$ cat config.mk
export PLATFORM = asap7
export DESIGN_NAME = ras_ckpt_flat
export DESIGN_NICKNAME = d
export VERILOG_FILES = /design/src/rtl/ras_ckpt_if.sv /design/src/rtl/ras_ckpt.sv /design/src/flat_wrapper.sv
export SDC_FILE = /design/constraint.sdc
export NUM_CORES = 2
export LEC_CHECK = 0
export ABC_AREA = 1
export BUFFER_PORTS_ARGS = -buffer_cell BUFx4_ASAP7_75t_R
export CORE_ASPECT_RATIO = 1.1
export CORE_UTILIZATION = 70
export CORNER = TC
export CTS_BUF_LIST = BUFx4_ASAP7_75t_R BUFx8_ASAP7_75t_R
export DETAILED_ROUTE_END_ITERATION = 8
export HOLD_SLACK_MARGIN = 6.0
export PLACE_DENSITY_LB_ADDON = 0.08
export SYNTH_ARGS = -nofsm -noshare
export SYNTH_HDL_FRONTEND = slang
export SYNTH_SLANG_ARGS = --single-unit
$ cat constraint.sdc
# times in ps, capacitances in fF
create_clock -name clk -period 5450 [get_ports clk]
set_input_delay 1090 -clock clk [delete_from_list [all_inputs] [get_ports clk]]
set_output_delay 1090 -clock clk [all_outputs]
set_load 2 [all_outputs]
$ cat src/rtl/ras_ckpt_if.sv
// Prediction/resolution bus of the return-address stack: prediction-side ops,
// oldest-branch resolution, and the stack/checkpoint status returned.
interface ras_ckpt_if #(
  parameter int unsigned ADDR_WIDTH = 30,
  parameter int unsigned CKPT_NUM   = 8
);
  localparam int unsigned CW = $clog2(CKPT_NUM);

  logic                  stall;
  logic                  pdc_valid;
  logic [2:0]            kind_pdc;
  logic [ADDR_WIDTH-1:0] ret_pc_pdc;
  logic                  ex_valid;
  logic [CW-1:0]         ex_ckpt_id;
  logic                  ex_mis;
  logic [2:0]            kind_ex;
  logic [ADDR_WIDTH-1:0] ret_pc_ex;

  logic [ADDR_WIDTH-1:0] ras_top;
  logic                  ras_valid;
  logic                  pdc_ack;
  logic [CW-1:0]         ckpt_id;
  logic                  ckpt_full;
  logic                  ckpt_err;
  logic [31:0]           recover_cnt;

  modport master (
    output stall, pdc_valid, kind_pdc, ret_pc_pdc,
    output ex_valid, ex_ckpt_id, ex_mis, kind_ex, ret_pc_ex,
    input  ras_top, ras_valid, pdc_ack, ckpt_id, ckpt_full, ckpt_err, recover_cnt
  );

  modport slave (
    input  stall, pdc_valid, kind_pdc, ret_pc_pdc,
    input  ex_valid, ex_ckpt_id, ex_mis, kind_ex, ret_pc_ex,
    output ras_top, ras_valid, pdc_ack, ckpt_id, ckpt_full, ckpt_err, recover_cnt
  );
endinterface

$ cat src/rtl/ras_ckpt.sv
// Circular return-address stack with in-order lightweight checkpoints ({tp, cnt, top})
// so a mispredicted branch can repair the stack and re-apply its real kind.
module ras_ckpt #(
  parameter int unsigned ADDR_WIDTH = 30,
  parameter int unsigned STACK_LEN  = 16,
  parameter int unsigned CKPT_NUM   = 8
) (
  input logic       clk,
  input logic       rst,
  ras_ckpt_if.slave bus
);
  localparam int unsigned SW = $clog2(STACK_LEN);
  localparam int unsigned CW = $clog2(CKPT_NUM);

  localparam logic [2:0] KindNone = 3'd0;
  localparam logic [2:0] KindRet  = 3'd4;
  localparam logic [2:0] KindCall = 3'd6;

  typedef logic [SW-1:0]         tp_t;
  typedef logic [SW:0]           cnt_t;
  typedef logic [CW-1:0]         tag_t;
  typedef logic [CW:0]           occ_t;
  typedef logic [ADDR_WIDTH-1:0] addr_t;

  localparam cnt_t CntMax = cnt_t'(STACK_LEN);
  localparam occ_t OccMax = occ_t'(CKPT_NUM);

  tp_t         r_tp;
  cnt_t        r_cnt;
  addr_t       r_stack [STACK_LEN];
  tag_t        r_head;
  tag_t        r_tail;
  occ_t        r_occ;
  logic        r_err;
  logic [31:0] r_rcv;

  tp_t         r_ck_tp  [CKPT_NUM];
  cnt_t        r_ck_cnt [CKPT_NUM];
  addr_t       r_ck_top [CKPT_NUM];

  logic        w_full;
  logic        w_ex_mis;
  logic        w_ack;
  logic        w_tag_ok;
  logic        w_release;
  logic        w_recover;
  logic        w_tag_bad;
  logic        w_stack_op;
  logic        w_push;
  tp_t         w_base_tp;
  cnt_t        w_base_cnt;
  logic [2:0]  w_kind;
  addr_t       w_ret_pc;
  tp_t         w_tp_nxt;
  cnt_t        w_cnt_nxt;

  assign w_full     = (r_occ == OccMax);
  assign w_ex_mis   = bus.ex_valid & bus.ex_mis;
  // Any mispredict, even one with a bad tag, squashes the prediction side this cycle.
  assign w_ack      = ~rst & bus.pdc_valid & ~bus.stall & ~w_full &
                      (bus.kind_pdc != KindNone) & ~w_ex_mis;
  assign w_tag_ok   = (r_occ != '0) && (bus.ex_ckpt_id == r_head);
  assign w_release  = bus.ex_valid & ~bus.ex_mis & w_tag_ok;
  assign w_recover  = w_ex_mis & w_tag_ok;
  assign w_tag_bad  = bus.ex_valid & ~w_tag_ok;
  assign w_stack_op = w_recover | w_ack;

  // Recovery and an accepted prediction are mutually exclusive, so one adder path serves both.
  always_comb begin
    w_base_tp  = w_recover ? r_ck_tp[r_head]  : r_tp;
    w_base_cnt = w_recover ? r_ck_cnt[r_head] : r_cnt;
    w_kind     = w_recover ? bus.kind_ex      : bus.kind_pdc;
    w_ret_pc   = w_recover ? bus.ret_pc_ex    : bus.ret_pc_pdc;
    w_tp_nxt   = w_base_tp;
    w_cnt_nxt  = w_base_cnt;
    w_push     = 1'b0;
    if (w_stack_op) begin
      case (w_kind)
        KindCall: begin
          w_tp_nxt  = w_base_tp + 1'b1;
          w_cnt_nxt = (w_base_cnt == CntMax) ? w_base_cnt : w_base_cnt + 1'b1;
          w_push    = 1'b1;
        end
        KindRet: begin
          if (w_base_cnt != '0) begin
            w_tp_nxt  = w_base_tp - 1'b1;
            w_cnt_nxt = w_base_cnt - 1'b1;
          end
        end
        default: ;
      endcase
    end
  end

  always_ff @(posedge clk or posedge rst) begin
    if (rst) begin
      r_tp   <= '0;
      r_cnt  <= '0;
      r_head <= '0;
      r_tail <= '0;
      r_occ  <= '0;
      r_err  <= 1'b0;
      r_rcv  <= '0;
      for (int unsigned i = 0; i < STACK_LEN; i++) begin
        r_stack[i] <= '0;
      end
    end else begin
      if (w_stack_op) begin
        r_tp  <= w_tp_nxt;
        r_cnt <= w_cnt_nxt;
      end
      if (w_recover) begin
        r_stack[w_base_tp] <= r_ck_top[r_head];
      end
      if (w_push) begin
        r_stack[w_tp_nxt] <= w_ret_pc;
      end
      if (w_ack) begin
        r_tail <= r_tail + 1'b1;
      end
      if (w_recover) begin
        r_head <= r_tail;
        r_occ  <= '0;
        r_rcv  <= r_rcv + 32'd1;
      end else begin
        r_head <= r_head + tag_t'(w_release);
        r_occ  <= r_occ + occ_t'(w_ack) - occ_t'(w_release);
      end
      if (w_tag_bad) begin
        r_err <= 1'b1;
      end
    end
  end

  // Checkpoint payload is only meaningful while its slot is occupied, so it is not reset.
  always_ff @(posedge clk) begin
    if (w_ack) begin
      r_ck_tp[r_tail]  <= r_tp;
      r_ck_cnt[r_tail] <= r_cnt;
      r_ck_top[r_tail] <= r_stack[r_tp];
    end
  end

  assign bus.ras_top     = r_stack[r_tp];
  assign bus.ras_valid   = (r_cnt != '0);
  assign bus.pdc_ack     = w_ack;
  assign bus.ckpt_id     = r_tail;
  assign bus.ckpt_full   = w_full;
  assign bus.ckpt_err    = r_err;
  assign bus.recover_cnt = r_rcv;
endmodule

$ cat src/flat_wrapper.sv
// flat-port wrapper written by rule: the top's interface ports become plain ports
module ras_ckpt_flat 
#(
  parameter int unsigned ADDR_WIDTH = 30,
  parameter int unsigned STACK_LEN  = 16,
  parameter int unsigned CKPT_NUM   = 8
)
  (clk, rst, bus_stall, bus_pdc_valid, bus_kind_pdc, bus_ret_pc_pdc, bus_ex_valid, bus_ex_ckpt_id, bus_ex_mis, bus_kind_ex, bus_ret_pc_ex, bus_ras_top, bus_ras_valid, bus_pdc_ack, bus_ckpt_id, bus_ckpt_full, bus_ckpt_err, bus_recover_cnt);
  ras_ckpt_if #(.ADDR_WIDTH(ADDR_WIDTH), .CKPT_NUM(CKPT_NUM)) bus_i ();
  input logic clk;
  input logic rst;
  input wire logic [$bits(bus_i.stall)-1:0] bus_stall;
  input wire logic [$bits(bus_i.pdc_valid)-1:0] bus_pdc_valid;
  input wire logic [$bits(bus_i.kind_pdc)-1:0] bus_kind_pdc;
  input wire logic [$bits(bus_i.ret_pc_pdc)-1:0] bus_ret_pc_pdc;
  input wire logic [$bits(bus_i.ex_valid)-1:0] bus_ex_valid;
  input wire logic [$bits(bus_i.ex_ckpt_id)-1:0] bus_ex_ckpt_id;
  input wire logic [$bits(bus_i.ex_mis)-1:0] bus_ex_mis;
  input wire logic [$bits(bus_i.kind_ex)-1:0] bus_kind_ex;
  input wire logic [$bits(bus_i.ret_pc_ex)-1:0] bus_ret_pc_ex;
  output wire logic [$bits(bus_i.ras_top)-1:0] bus_ras_top;
  output wire logic [$bits(bus_i.ras_valid)-1:0] bus_ras_valid;
  output wire logic [$bits(bus_i.pdc_ack)-1:0] bus_pdc_ack;
  output wire logic [$bits(bus_i.ckpt_id)-1:0] bus_ckpt_id;
  output wire logic [$bits(bus_i.ckpt_full)-1:0] bus_ckpt_full;
  output wire logic [$bits(bus_i.ckpt_err)-1:0] bus_ckpt_err;
  output wire logic [$bits(bus_i.recover_cnt)-1:0] bus_recover_cnt;
  assign bus_i.stall = bus_stall;
  assign bus_i.pdc_valid = bus_pdc_valid;
  assign bus_i.kind_pdc = bus_kind_pdc;
  assign bus_i.ret_pc_pdc = bus_ret_pc_pdc;
  assign bus_i.ex_valid = bus_ex_valid;
  assign bus_i.ex_ckpt_id = bus_ex_ckpt_id;
  assign bus_i.ex_mis = bus_ex_mis;
  assign bus_i.kind_ex = bus_kind_ex;
  assign bus_i.ret_pc_ex = bus_ret_pc_ex;
  assign bus_ras_top = bus_i.ras_top;
  assign bus_ras_valid = bus_i.ras_valid;
  assign bus_pdc_ack = bus_i.pdc_ack;
  assign bus_ckpt_id = bus_i.ckpt_id;
  assign bus_ckpt_full = bus_i.ckpt_full;
  assign bus_ckpt_err = bus_i.ckpt_err;
  assign bus_recover_cnt = bus_i.recover_cnt;
  ras_ckpt #(.ADDR_WIDTH(ADDR_WIDTH), .STACK_LEN(STACK_LEN), .CKPT_NUM(CKPT_NUM)) u_core (.clk(clk), .rst(rst), .bus(bus_i));
endmodule
==> qor.yml <==
cts-resized-gates: 0
grt_max_degree: 155
finalCriticalPeriod_ps: 2402
antenna_left: 0
syn-mean-instance-area_sq_um: 0.1226
cpMaxStageDelayCell: "NAND2x1"
die_h_microns: 37.35
hold-path-cell-count: 1
hold_viol: 0
n_antenna_cell: 0
ys_seq_area_frac: 0.3680
grt_pass1_wl_mm: 32.29
cp_num_buf_inv: 3
first_pass_iters: 6
r2r-start: "u_core.r_head[0]"
start_util: 0.7064
fin_cells: 7224
cp-startpoint: "bus_ex_mis"
worstHoldPathType: "flip-flop to flip-flop"
path_clk_slew_ps: 16
finalWeightedCongestion: 0.6135
rows: 130
fmax_mhz: 416.3
tns_ps: 0
cts_tree: "built"
port_buffers: 143
min_from: "u_core.r_cnt[0]"
avgRoutedWirePerCell_microns: 3.104
rsz0062_at_grt: "no"
netlist_area_sq_um: 795.3
vias: 60320
status: "complete, but fails checks"
async_flop_share: 0.6303
gr-total-overflow: 0
die_w_microns: 34.14
mostFrequentLayoutCell: "NAND2x1"
first_iter_violations: 1432
clockRootBuffer: "BUFx8"
nNetsFinal: 6897
max_stage_delay_ps: 60
worst_clock_skew_ps: 10.65
routed_via_density: 8.350
cp.required_ps: 4360
wl_mm: 22.43
insertion_delay_ps: 104
reg2reg_depth: 19
syn_inst: 6486
netlist-cell-type-count: 41
cts_setup_buffers: 0
htreeDepth: 3
clockBufferDepth: 3
yosysWarnings: 1
drv_slew: 210
tritoncts.num_buffers: 99
peakVddDrop_mv: 0.8853
dp.cells: 7046
crit_path_cell_trace: "BUFx4 > NAND2x1 > AND4x1 > NAND2x1 > INVx1 > BUFx4"
rrSetupSlack_ps: 4105
setup_viol: 0
timing.rr.end: "u_core.r_stack[159]"
max_cap_violations: 0
dp_hpwl_mm: 13.04
slew_headroom: -0.1775
cp_top_family: "simple AND/OR/NAND/NOR gates"
core_area_sq_mm: 0.001126
fin_crit_sh: 0.4408
worstSetupPathType: "primary input to output port"
critPathLaunchType: "primary input"
max_slew.worst_pin.slew_ps: 376.8
min_to: "u_core.r_cnt[0]"
ys.flop_type: "DFFASRHQNx1"
leakagePower_uw: 0.6504
final_cell_mix: "NAND2x1 (1385), AO21x1 (1036), INVx1 (677), DFFASRHQNx1 (532), TIEHIx1 (532)"
pwr_density_cell_mw_per_mm2: 1202
die-area_sq_mm: 0.001275
cts_num_sinks: 844
path_max_fanout: 11
drc: 0
cp.arrival_ps: 1312
ctsHoldBuffers: 0
grt_pass1_vias: 53390
layout-drive-gt1-share: 0.1189
area_growth_pct: 5.153
grt_use_total: 0.2074
endpoint_kind: "output port"
violations: "max-slew violations"
io_pins: 144
synth_seq_cells: 844
[synth_stat cells (7+ instances only)]
cell,count,area share
NOR2x1,496,0.055
NAND2x1,1385,0.15
BUFx4f,7,0.0010
AND3x1,177,0.019
AOI21x1,346,0.051
OAI21x1,257,0.038
AO221x1,20,0.0037
OA21x2,165,0.021
INVx1,681,0.037
AO21x1,1036,0.11
NOR2x2,10,0.0018
OA211x2,12,0.0018
NAND2x2,9,0.0016
AO32x1,38,0.0056
OR3x1,43,0.0047
BUFx6f,14,0.0026
XOR2x2,41,0.0083
NAND3x1,209,0.042
AND2x2,149,0.016
BUFx3,58,0.0064
BUFx2,444,0.041
BUFx4,10,0.0013
DFFHQNx1,312,0.11
DFFASRHQNx1,532,0.25
[state kept, by name (all words and copies together) (netlist names), 4 cells and up]
signal                  cells
u_core.r_ck_cnt            40
u_core.r_ck_tp             32
u_core.r_ck_top           240
u_core.bus.recover_cnt     32
u_core.r_tp                 4
u_core.r_occ                4
u_core.r_stack            480
u_core.r_cnt                5
[worst reg2reg max path, stage by stage (launching register included)]
cell	delay [ps]
DFFASRHQNx1	164
BUFx3	105
INVx3	93
BUFx3	92
AO21x1	54
AOI21x1	15
OAI21x1	16
NAND2x1	24
AOI21x1	31
NAND2x1	49
NOR2x2	50
NAND2x2	96
OAI21x1	34
AOI21x1	46
NOR2x2	94
BUFx3	93
AOI21x1	124
BUFx3	85
NAND2x1	42
NAND2x1	19
[worst max path at each step]
stage	to	slack (ps)	cells past startpoint
after floorplan	bus_pdc_ack	1376	4
after global placement	bus_pdc_ack	3051	6
after detailed placement	bus_pdc_ack	3051	6
after CTS	bus_pdc_ack	3049	6
after global routing	bus_pdc_ack	3044	6
final	bus_pdc_ack	3048	6
[through the flow]
step	instance area, sq um	hold slack, ps	setup WS [ps]	util	total power [uW]
4_1_cts	836.3	56.92	3049	0.7428	992.0
3_5_place_dp	810.2	57.24	3051	0.7196	840.4
6_report	836.3	56.82	3048	0.7428	1005
5_1_grt	836.3	60.38	3044	0.7428	1029
3_3_place_gp	809.9	57.05	3051	0.7194	835.8
2_1_floorplan	818.5	54.75	1376	-	767.2
[power by group]
group / leakage, uW / internal, uW / total, uW / switching [uW]
Clock: 0.0340 / 85.8 / 155 / 69.2
Combinational: 0.468 / 204 / 537 / 333
Sequential: 0.149 / 268 / 313 / 44.6
[layer usage]
metal	part of all wire	vias to the layer above	track usage	routed length, microns
M7	0.00045	-	0.0006944	10
M6	0.0027	10	0.0001466	61
M5	0.045	61	0.05575	998
M4	0.20	812	0.09348	4540
M3	0.48	6376	0.4232	10800
M2	0.27	32140	0.4476	6019
M1	-	20920	-	-
[cells by family (layout without fill, tap and decap cells)]
kind of cell               count (synthesis)  in the layout  synth area share
AOI/OAI and AO/OA                       1879           1879            0.2355
xor gates and xnor gates                  44             44          0.008873
adders and majority gates                  1              1         0.0002567
buffers and inverters                   1222           1103           0.09112
DFF                                      844            844            0.3680
other                                      1            532        0.00005500
and+or+nand+nor                         2495           2495            0.2962
[layout make-up]
cell class	instances	area, sq um
sequential	844	292.7
tie	532	23.27
fill	6086	289.6
tap	326	9.506
clock buffer	156	24.38
clock inverter	22	1.735
inverter	684	30.27
multi-input combinational	4419	430.1
timing repair buffer	241	24.33
No activity file was read; power rests on OpenSTA's default activity.
